**config.mk**
```make
export PLATFORM = asap7
export DESIGN_NAME = uart_io
export DESIGN_NICKNAME = d
export VERILOG_FILES = /design/src/rtl/uart_io_pkg.sv /design/src/rtl/uart_rx_core.sv /design/src/rtl/uart_io.sv
export SDC_FILE = /design/constraint.sdc
export NUM_CORES = 1
export LEC_CHECK = 0
export BUFFER_PORTS_ARGS = -buffer_cell BUFx2_ASAP7_75t_R
export CAP_MARGIN = 20
export CORE_MARGIN = 1
export CORE_UTILIZATION = 60
export CORNER = BC
export DETAILED_ROUTE_END_ITERATION = 10
export HOLD_SLACK_MARGIN = 15.0
export PLACE_DENSITY = 0.81
export SYNTH_ARGS = -nofsm -noshare
export SYNTH_HDL_FRONTEND = slang
export SYNTH_SLANG_ARGS = --single-unit
```
**constraint.sdc**
```tcl
# times in ps, capacitances in fF
create_clock -name clk -period 230 [get_ports clk]
set_clock_uncertainty 15 [all_clocks]
set_input_delay 23 -clock clk [delete_from_list [all_inputs] [get_ports clk]]
set_output_delay 23 -clock clk [all_outputs]
set_load 10 [all_outputs]
```
**src/rtl/uart_io_pkg.sv**
```systemverilog
// -----------------------------------------------------------------------------
// lib_uart: shared types and constants for the uart_io byte I/O responder.
//   TX_STATE    : transmit FSM states
//   RX_STATE    : receive FSM states
//   CLK_PER_BIT : default clock cycles per UART bit
//   fn_cnt_w    : bit-timer counter width for a given cycles-per-bit value
// -----------------------------------------------------------------------------
package lib_uart;

   localparam int unsigned CLK_PER_BIT = 868;

   typedef enum logic [1:0] {
      T_IDLE,
      T_START,
      T_DATA,
      T_STOP
   } TX_STATE;

   typedef enum logic [2:0] {
      R_IDLE,
      R_START,
      R_DATA,
      R_STOP,
      R_WAIT
   } RX_STATE;

   // Width needed to hold 0 .. cpb-1; never below one bit.
   function automatic int unsigned fn_cnt_w(input int unsigned cpb);
      return (cpb > 1) ? $clog2(cpb) : 1;
   endfunction

endpackage

```
**src/rtl/uart_rx_core.sv**
```systemverilog
// -----------------------------------------------------------------------------
// uart_rx_core: 8N1 UART receiver.
//   clk          : system clock, rising edge
//   rst_n        : asynchronous active-low reset
//   uart_rx_i    : serial input, asynchronous to clk
//   rx_byte_o    : assembled byte, valid while rx_valid_o is high
//   rx_valid_o   : one-cycle pulse on a correctly framed byte (stop bit = 1)
// The line is double-flopped before use. A start edge is confirmed at mid-bit,
// then data and stop are sampled every CLK_PER_BIT cycles from there.
// -----------------------------------------------------------------------------
module uart_rx_core
   import lib_uart::*;
#(
   parameter int unsigned CLK_PER_BIT = lib_uart::CLK_PER_BIT
) (
   input  logic       clk,
   input  logic       rst_n,
   input  logic       uart_rx_i,
   output logic [7:0] rx_byte_o,
   output logic       rx_valid_o
);

   localparam int unsigned HALF_BIT = CLK_PER_BIT / 2;
   localparam int unsigned CntW     = fn_cnt_w(CLK_PER_BIT);
   localparam logic [CntW-1:0] CntMax  = CntW'(CLK_PER_BIT - 1);
   localparam logic [CntW-1:0] HalfMax = CntW'(HALF_BIT - 1);

   logic [1:0]      sync_q;
   logic            rx_s;
   RX_STATE         rx_state_q;
   logic [CntW-1:0] rx_cnt_q;
   logic [2:0]      rx_idx_q;
   logic [7:0]      rx_shift_q;

   assign rx_s = sync_q[1];

   // Synchroniser resets to the idle line level so reset never looks like a start bit.
   always_ff @(posedge clk or negedge rst_n) begin
      if (!rst_n) begin
         sync_q <= 2'b11;
      end else begin
         sync_q <= {sync_q[0], uart_rx_i};
      end
   end

   always_ff @(posedge clk or negedge rst_n) begin
      if (!rst_n) begin
         rx_state_q <= R_IDLE;
         rx_cnt_q   <= '0;
         rx_idx_q   <= '0;
         rx_shift_q <= '0;
      end else begin
         case (rx_state_q)
            R_IDLE: begin
               if (!rx_s) begin
                  rx_state_q <= R_START;
                  rx_cnt_q   <= '0;
               end
            end
            R_START: begin
               if (rx_cnt_q == HalfMax) begin
                  rx_cnt_q <= '0;
                  rx_idx_q <= '0;
                  // Line high again at mid start bit means it was only a glitch.
                  rx_state_q <= rx_s ? R_IDLE : R_DATA;
               end else begin
                  rx_cnt_q <= rx_cnt_q + CntW'(1);
               end
            end
            R_DATA: begin
               if (rx_cnt_q == CntMax) begin
                  rx_cnt_q   <= '0;
                  rx_shift_q <= {rx_s, rx_shift_q[7:1]};
                  if (rx_idx_q == 3'd7) begin
                     rx_state_q <= R_STOP;
                  end else begin
                     rx_idx_q <= rx_idx_q + 3'd1;
                  end
               end else begin
                  rx_cnt_q <= rx_cnt_q + CntW'(1);
               end
            end
            R_STOP: begin
               if (rx_cnt_q == CntMax) begin
                  rx_cnt_q   <= '0;
                  rx_state_q <= rx_s ? R_IDLE : R_WAIT;
               end else begin
                  rx_cnt_q <= rx_cnt_q + CntW'(1);
               end
            end
            R_WAIT: begin
               // Framing error: hold off until the line is back at idle.
               if (rx_s) begin
                  rx_state_q <= R_IDLE;
               end
            end
            default: begin
               rx_state_q <= R_IDLE;
               rx_cnt_q   <= '0;
            end
         endcase
      end
   end

   // Valid on the stop-sample cycle so the consumer captures on that same edge.
   assign rx_valid_o = (rx_state_q == R_STOP) && (rx_cnt_q == CntMax) && rx_s;
   assign rx_byte_o  = rx_shift_q;

endmodule

```
**src/rtl/uart_io.sv**
```systemverilog
// -----------------------------------------------------------------------------
// uart_io: CPU-side byte I/O responder with an 8N1 UART.
//   clk        : system clock, rising edge
//   rst_n      : asynchronous active-low reset
//   w_req_i    : CPU write strobe (one-cycle pulse)
//   w_data_i   : byte to transmit, valid with w_req_i
//   w_busy_o   : transmitter occupied; writes while high are dropped
//   r_data_o   : last correctly framed received byte
//   intr_o     : receive interrupt request (level)
//   ack_i      : interrupt acknowledge (one-cycle pulse)
//   uart_tx_o  : serial output, idle high
//   uart_rx_i  : serial input, asynchronous to clk
// -----------------------------------------------------------------------------
module uart_io
   import lib_uart::*;
#(
   parameter int unsigned CLK_PER_BIT = lib_uart::CLK_PER_BIT
) (
   input  logic       clk,
   input  logic       rst_n,
   input  logic       w_req_i,
   input  logic [7:0] w_data_i,
   output logic       w_busy_o,
   output logic [7:0] r_data_o,
   output logic       intr_o,
   input  logic       ack_i,
   output logic       uart_tx_o,
   input  logic       uart_rx_i
);

   localparam int unsigned CntW = fn_cnt_w(CLK_PER_BIT);
   localparam logic [CntW-1:0] CntMax = CntW'(CLK_PER_BIT - 1);

   TX_STATE         tx_state_q;
   logic [CntW-1:0] tx_cnt_q;
   logic [2:0]      tx_idx_q;
   logic [7:0]      tx_shift_q;
   logic            uart_tx_q;
   logic            w_busy_q;

   logic [7:0]      rx_byte;
   logic            rx_valid;
   logic [7:0]      r_data_d, r_data_q;
   logic            intr_d, intr_q;

   // ---------------------------------------------------------------------------
   // Transmit FSM: line and busy are registered so they change on the same edges
   // as the state.
   // ---------------------------------------------------------------------------
   always_ff @(posedge clk or negedge rst_n) begin
      if (!rst_n) begin
         tx_state_q <= T_IDLE;
         tx_cnt_q   <= '0;
         tx_idx_q   <= '0;
         tx_shift_q <= '0;
         uart_tx_q  <= 1'b1;
         w_busy_q   <= 1'b0;
      end else begin
         case (tx_state_q)
            T_IDLE: begin
               if (w_req_i) begin
                  tx_shift_q <= w_data_i;
                  tx_cnt_q   <= '0;
                  uart_tx_q  <= 1'b0;
                  w_busy_q   <= 1'b1;
                  tx_state_q <= T_START;
               end
            end
            T_START: begin
               if (tx_cnt_q == CntMax) begin
                  tx_cnt_q   <= '0;
                  tx_idx_q   <= '0;
                  uart_tx_q  <= tx_shift_q[0];
                  tx_state_q <= T_DATA;
               end else begin
                  tx_cnt_q <= tx_cnt_q + CntW'(1);
               end
            end
            T_DATA: begin
               if (tx_cnt_q == CntMax) begin
                  tx_cnt_q <= '0;
                  if (tx_idx_q == 3'd7) begin
                     uart_tx_q  <= 1'b1;
                     tx_state_q <= T_STOP;
                  end else begin
                     tx_idx_q   <= tx_idx_q + 3'd1;
                     tx_shift_q <= {1'b0, tx_shift_q[7:1]};
                     uart_tx_q  <= tx_shift_q[1];
                  end
               end else begin
                  tx_cnt_q <= tx_cnt_q + CntW'(1);
               end
            end
            T_STOP: begin
               if (tx_cnt_q == CntMax) begin
                  tx_cnt_q   <= '0;
                  w_busy_q   <= 1'b0;
                  tx_state_q <= T_IDLE;
               end else begin
                  tx_cnt_q <= tx_cnt_q + CntW'(1);
               end
            end
            default: begin
               tx_state_q <= T_IDLE;
               tx_cnt_q   <= '0;
               uart_tx_q  <= 1'b1;
               w_busy_q   <= 1'b0;
            end
         endcase
      end
   end

   assign uart_tx_o = uart_tx_q;
   assign w_busy_o  = w_busy_q;

   // ---------------------------------------------------------------------------
   // Receive path
   // ---------------------------------------------------------------------------
   uart_rx_core #(
      .CLK_PER_BIT(CLK_PER_BIT)
   ) u_rx (
      .clk       (clk),
      .rst_n     (rst_n),
      .uart_rx_i (uart_rx_i),
      .rx_byte_o (rx_byte),
      .rx_valid_o(rx_valid)
   );

   // New bytes overwrite unconditionally; a set outranks a same-cycle ack.
   always_comb begin
      r_data_d = r_data_q;
      intr_d   = intr_q;
      if (rx_valid) begin
         r_data_d = rx_byte;
         intr_d   = 1'b1;
      end else if (ack_i) begin
         intr_d = 1'b0;
      end
   end

   always_ff @(posedge clk or negedge rst_n) begin
      if (!rst_n) begin
         r_data_q <= 8'h00;
         intr_q   <= 1'b0;
      end else begin
         r_data_q <= r_data_d;
         intr_q   <= intr_d;
      end
   end

   assign r_data_o = r_data_q;
   assign intr_o   = intr_q;

endmodule

```
==> metrics <==
outcome=complete, no violations; Least-Margin Pin Slew=113 ps; Final Hold Fails=0; WL M3=450 µm; total power=between 0.5 and 0.6 mW; Main synth FF type=DFFASRHQNx1; GP Congestion=between 0.5 and 0.6; iteration count of the initial detailed-routing pass=3; Final #Nets=around 480; P per Cell Area=around 9500 nW/µm²; Final min period=around 220 ps; Initial DRC Count=86; clock sinks=60; crit share post-route=97.8%; Total Neg Setup Slack=0 ps; Residual DRC=0; DRT antenna net count=0; Synth area leader=DFFASRHQNx1; pin count of the biggest net entering global routing=34; FP Rows=33; global-route wire length before repair=roughly 1500 µm; CP max FO=8; max-cap violations=0; die height=11.0 µm; die width=approximately 11 µm; GRT Total Usage=9.28%; Initial Utilization=60.8%; Clk Latency, worst-skew pair=45 ps; most frequent cell after synthesis=DFFASRHQNx1; TritonCTS clock tree=built; area grow syn2layout=23.3%; top-area cell type share of the netlist area=46.8%; Worst IR Drop VDD=roughly 2600 µV; # fillers=382; Synth Instances=approximately 330; CP required=246 ps; # diodes=0; core area=about 80 µm²; Max-slew headroom=around 65%; dpl hpwl=around 600 µm; Async SR Flop Fraction=100%; CP arrival=241 ps; Synth cell types=33; vias per inst=between 6 and 7; area taken by multi-input logic gates=23.4 µm²; top post-synthesis cells by area=DFFASRHQNx1 47%, AOI21x1 6.2%, AND2x2 5.9%; FMAX=roughly 4.4 GHz; Setup violations, final=0; htree depth=3; vias in the first global route=~3400; leakage power=32.9 nW; top layer reached by signal wires=M5; WL final=869 µm; commonest cells in the synthesized netlist=60 x DFFASRHQNx1, 33 x AND2x2, 31 x INVx1, 26 x AOI21x1, 26 x OR3x1; share of cells above drive strength 1=34.3%; Ys Warns=1; Hold Crit Class=in -> reg; RSZ-0062 raised after global routing=false; synthesized flop and latch total=60; Final Max Tran Viols=0; mapped cell area=just under 50 µm²; I/O Buffers=23; Routed M2 length=~320 µm; CTS Root Cell=BUFx2; via count=around 3600; total gr overflow=0; clock buffer count from CTS=9; FF+latch area=22.7 µm²; utilization after layout=approximately 75%; Worst Setup Start Kind=flip-flop; Die Footprint=about 120 µm²; sequential fraction of the synthesis area=a little under half; element type at the critical path end=flip-flop; post-CTS sizing=0; Crit Path Class=reg -> reg; WL M4=a little under 90 µm; Avg Inst Size Synth=0.147 µm²; IO Pins=24; Fin Hold WS=between 15 and 20 ps; clock-pin slew on the worst setup and hold paths=between 20 and 25 ps; Routed wire per std cell=1.61 µm; clock tree buffer depth=2
## worst max-delay path, cell delays in order, from the launching register on
cell         delay, ps
DFFASRHQNx1         60
NOR2x1              14
AND5x1              29
AO21x1              36
NAND2x2             30
AO32x1              25
## report_power, final
| group | internal, mW | switching (mW) | leakage [nW] |
|---|---|---|---|
| Clock | 0.132 | 0.145 | 1.11 |
| Combinational | 0.0169 | 0.0251 | 25.3 |
| Sequential | 0.250 | 0.000418 | 6.54 |
| Total | 0.399 | 0.171 | 32.9 |
## metrics by stage
step           cells  worst slack [ps]  instance area, µm²
4_1_cts          541              6.86                59.9
2_1_floorplan    390              19.4                51.2
5_1_grt          541             0.545                59.9
3_3_place_gp     488              15.4                55.7
6_report         541              5.09                59.9
3_5_place_dp     488              12.4                55.7
## timing repair
item | CTS | global route
hold endpoints to repair | 50 | 0
setup buffers | 0 | 0
hold buffers | 37 | 0
## routing by layer
metal  up-vias  global-route usage (%)
M1        1378                       -
M2        1947                    21.0
M3         226                    19.3
M4          20                    2.45
M5           0                    2.54
M6           0                       0
M7           -                       0
## final cells by class
class / instances / area share (%)
flip-flops and latches: 60 / 38.0
tie cells: 60 / 4.38
clock buffers: 13 / 2.19
inverters: 31 / 2.26
multi-input cells: 226 / 39.0
well taps: 66 / 3.21
repair buffers: 82 / 10.6
clock inverters: 3 / 0.365
## cell families after synthesis
kind of cell | synth area share (%)
AOI/OAI and AO/OA | 19.3
xor gates and xnor gates | 2.64
buffers and inverters | 5.04
DFF | 46.8
other | 0.0900
and+or+nand+nor | 26.2
## flip-flops by register name (all words and copies together) (netlist names)
name	cells
u_rx.rx_byte_o	8
u_rx.sync_q	2
tx_state_q	2
tx_shift_q	8
r_data_o	8
tx_idx_q	3
u_rx.rx_cnt_q	10
uart_tx_o	1
u_rx.rx_idx_q	3
intr_o	1
u_rx.rx_state_q	3
tx_cnt_q	10
w_busy_o	1
## final timing paths
path,start,end,slack [ps],cells past startpoint
worst max register to register,tx_cnt_q[1],tx_shift_q[7],5,5
min in group asynchronous,rst_n,tx_cnt_q[0],21,6
worst max-delay path,tx_cnt_q[1],tx_shift_q[7],5,5
max in group asynchronous,rst_n,u_rx.sync_q[1],119,5
worst min register to register,u_rx.sync_q[0],u_rx.sync_q[1],17,1
worst min-delay path,w_req_i,tx_shift_q[7],16,5
## cell usage in the layout, fill, tap and decap left out, drive strengths merged
cell type / netlist / routed
AO33: 1 / 1
OR5: 8 / 8
OA21: 13 / 13
DFFASRHQN: 60 / 60
OR4: 9 / 9
AO221: 3 / 3
BUF: 13 / 95
XOR2: 5 / 5
NOR3: 2 / 2
AOI21: 26 / 26
OA31: 1 / 1
AO211: 1 / 1
AND5: 1 / 1
OR2: 5 / 5
XNOR2: 3 / 3
AND2: 33 / 33
AO21: 16 / 16
NAND2: 20 / 20
AND3: 14 / 14
NOR2: 9 / 9
OR3: 26 / 26
AND4: 8 / 8
OAI21: 14 / 14
AOI211: 2 / 2
TIEHI: 1 / 60
NAND3: 1 / 1
INV: 31 / 34
AO32: 5 / 5
Power figures use the tool's default switching activity.
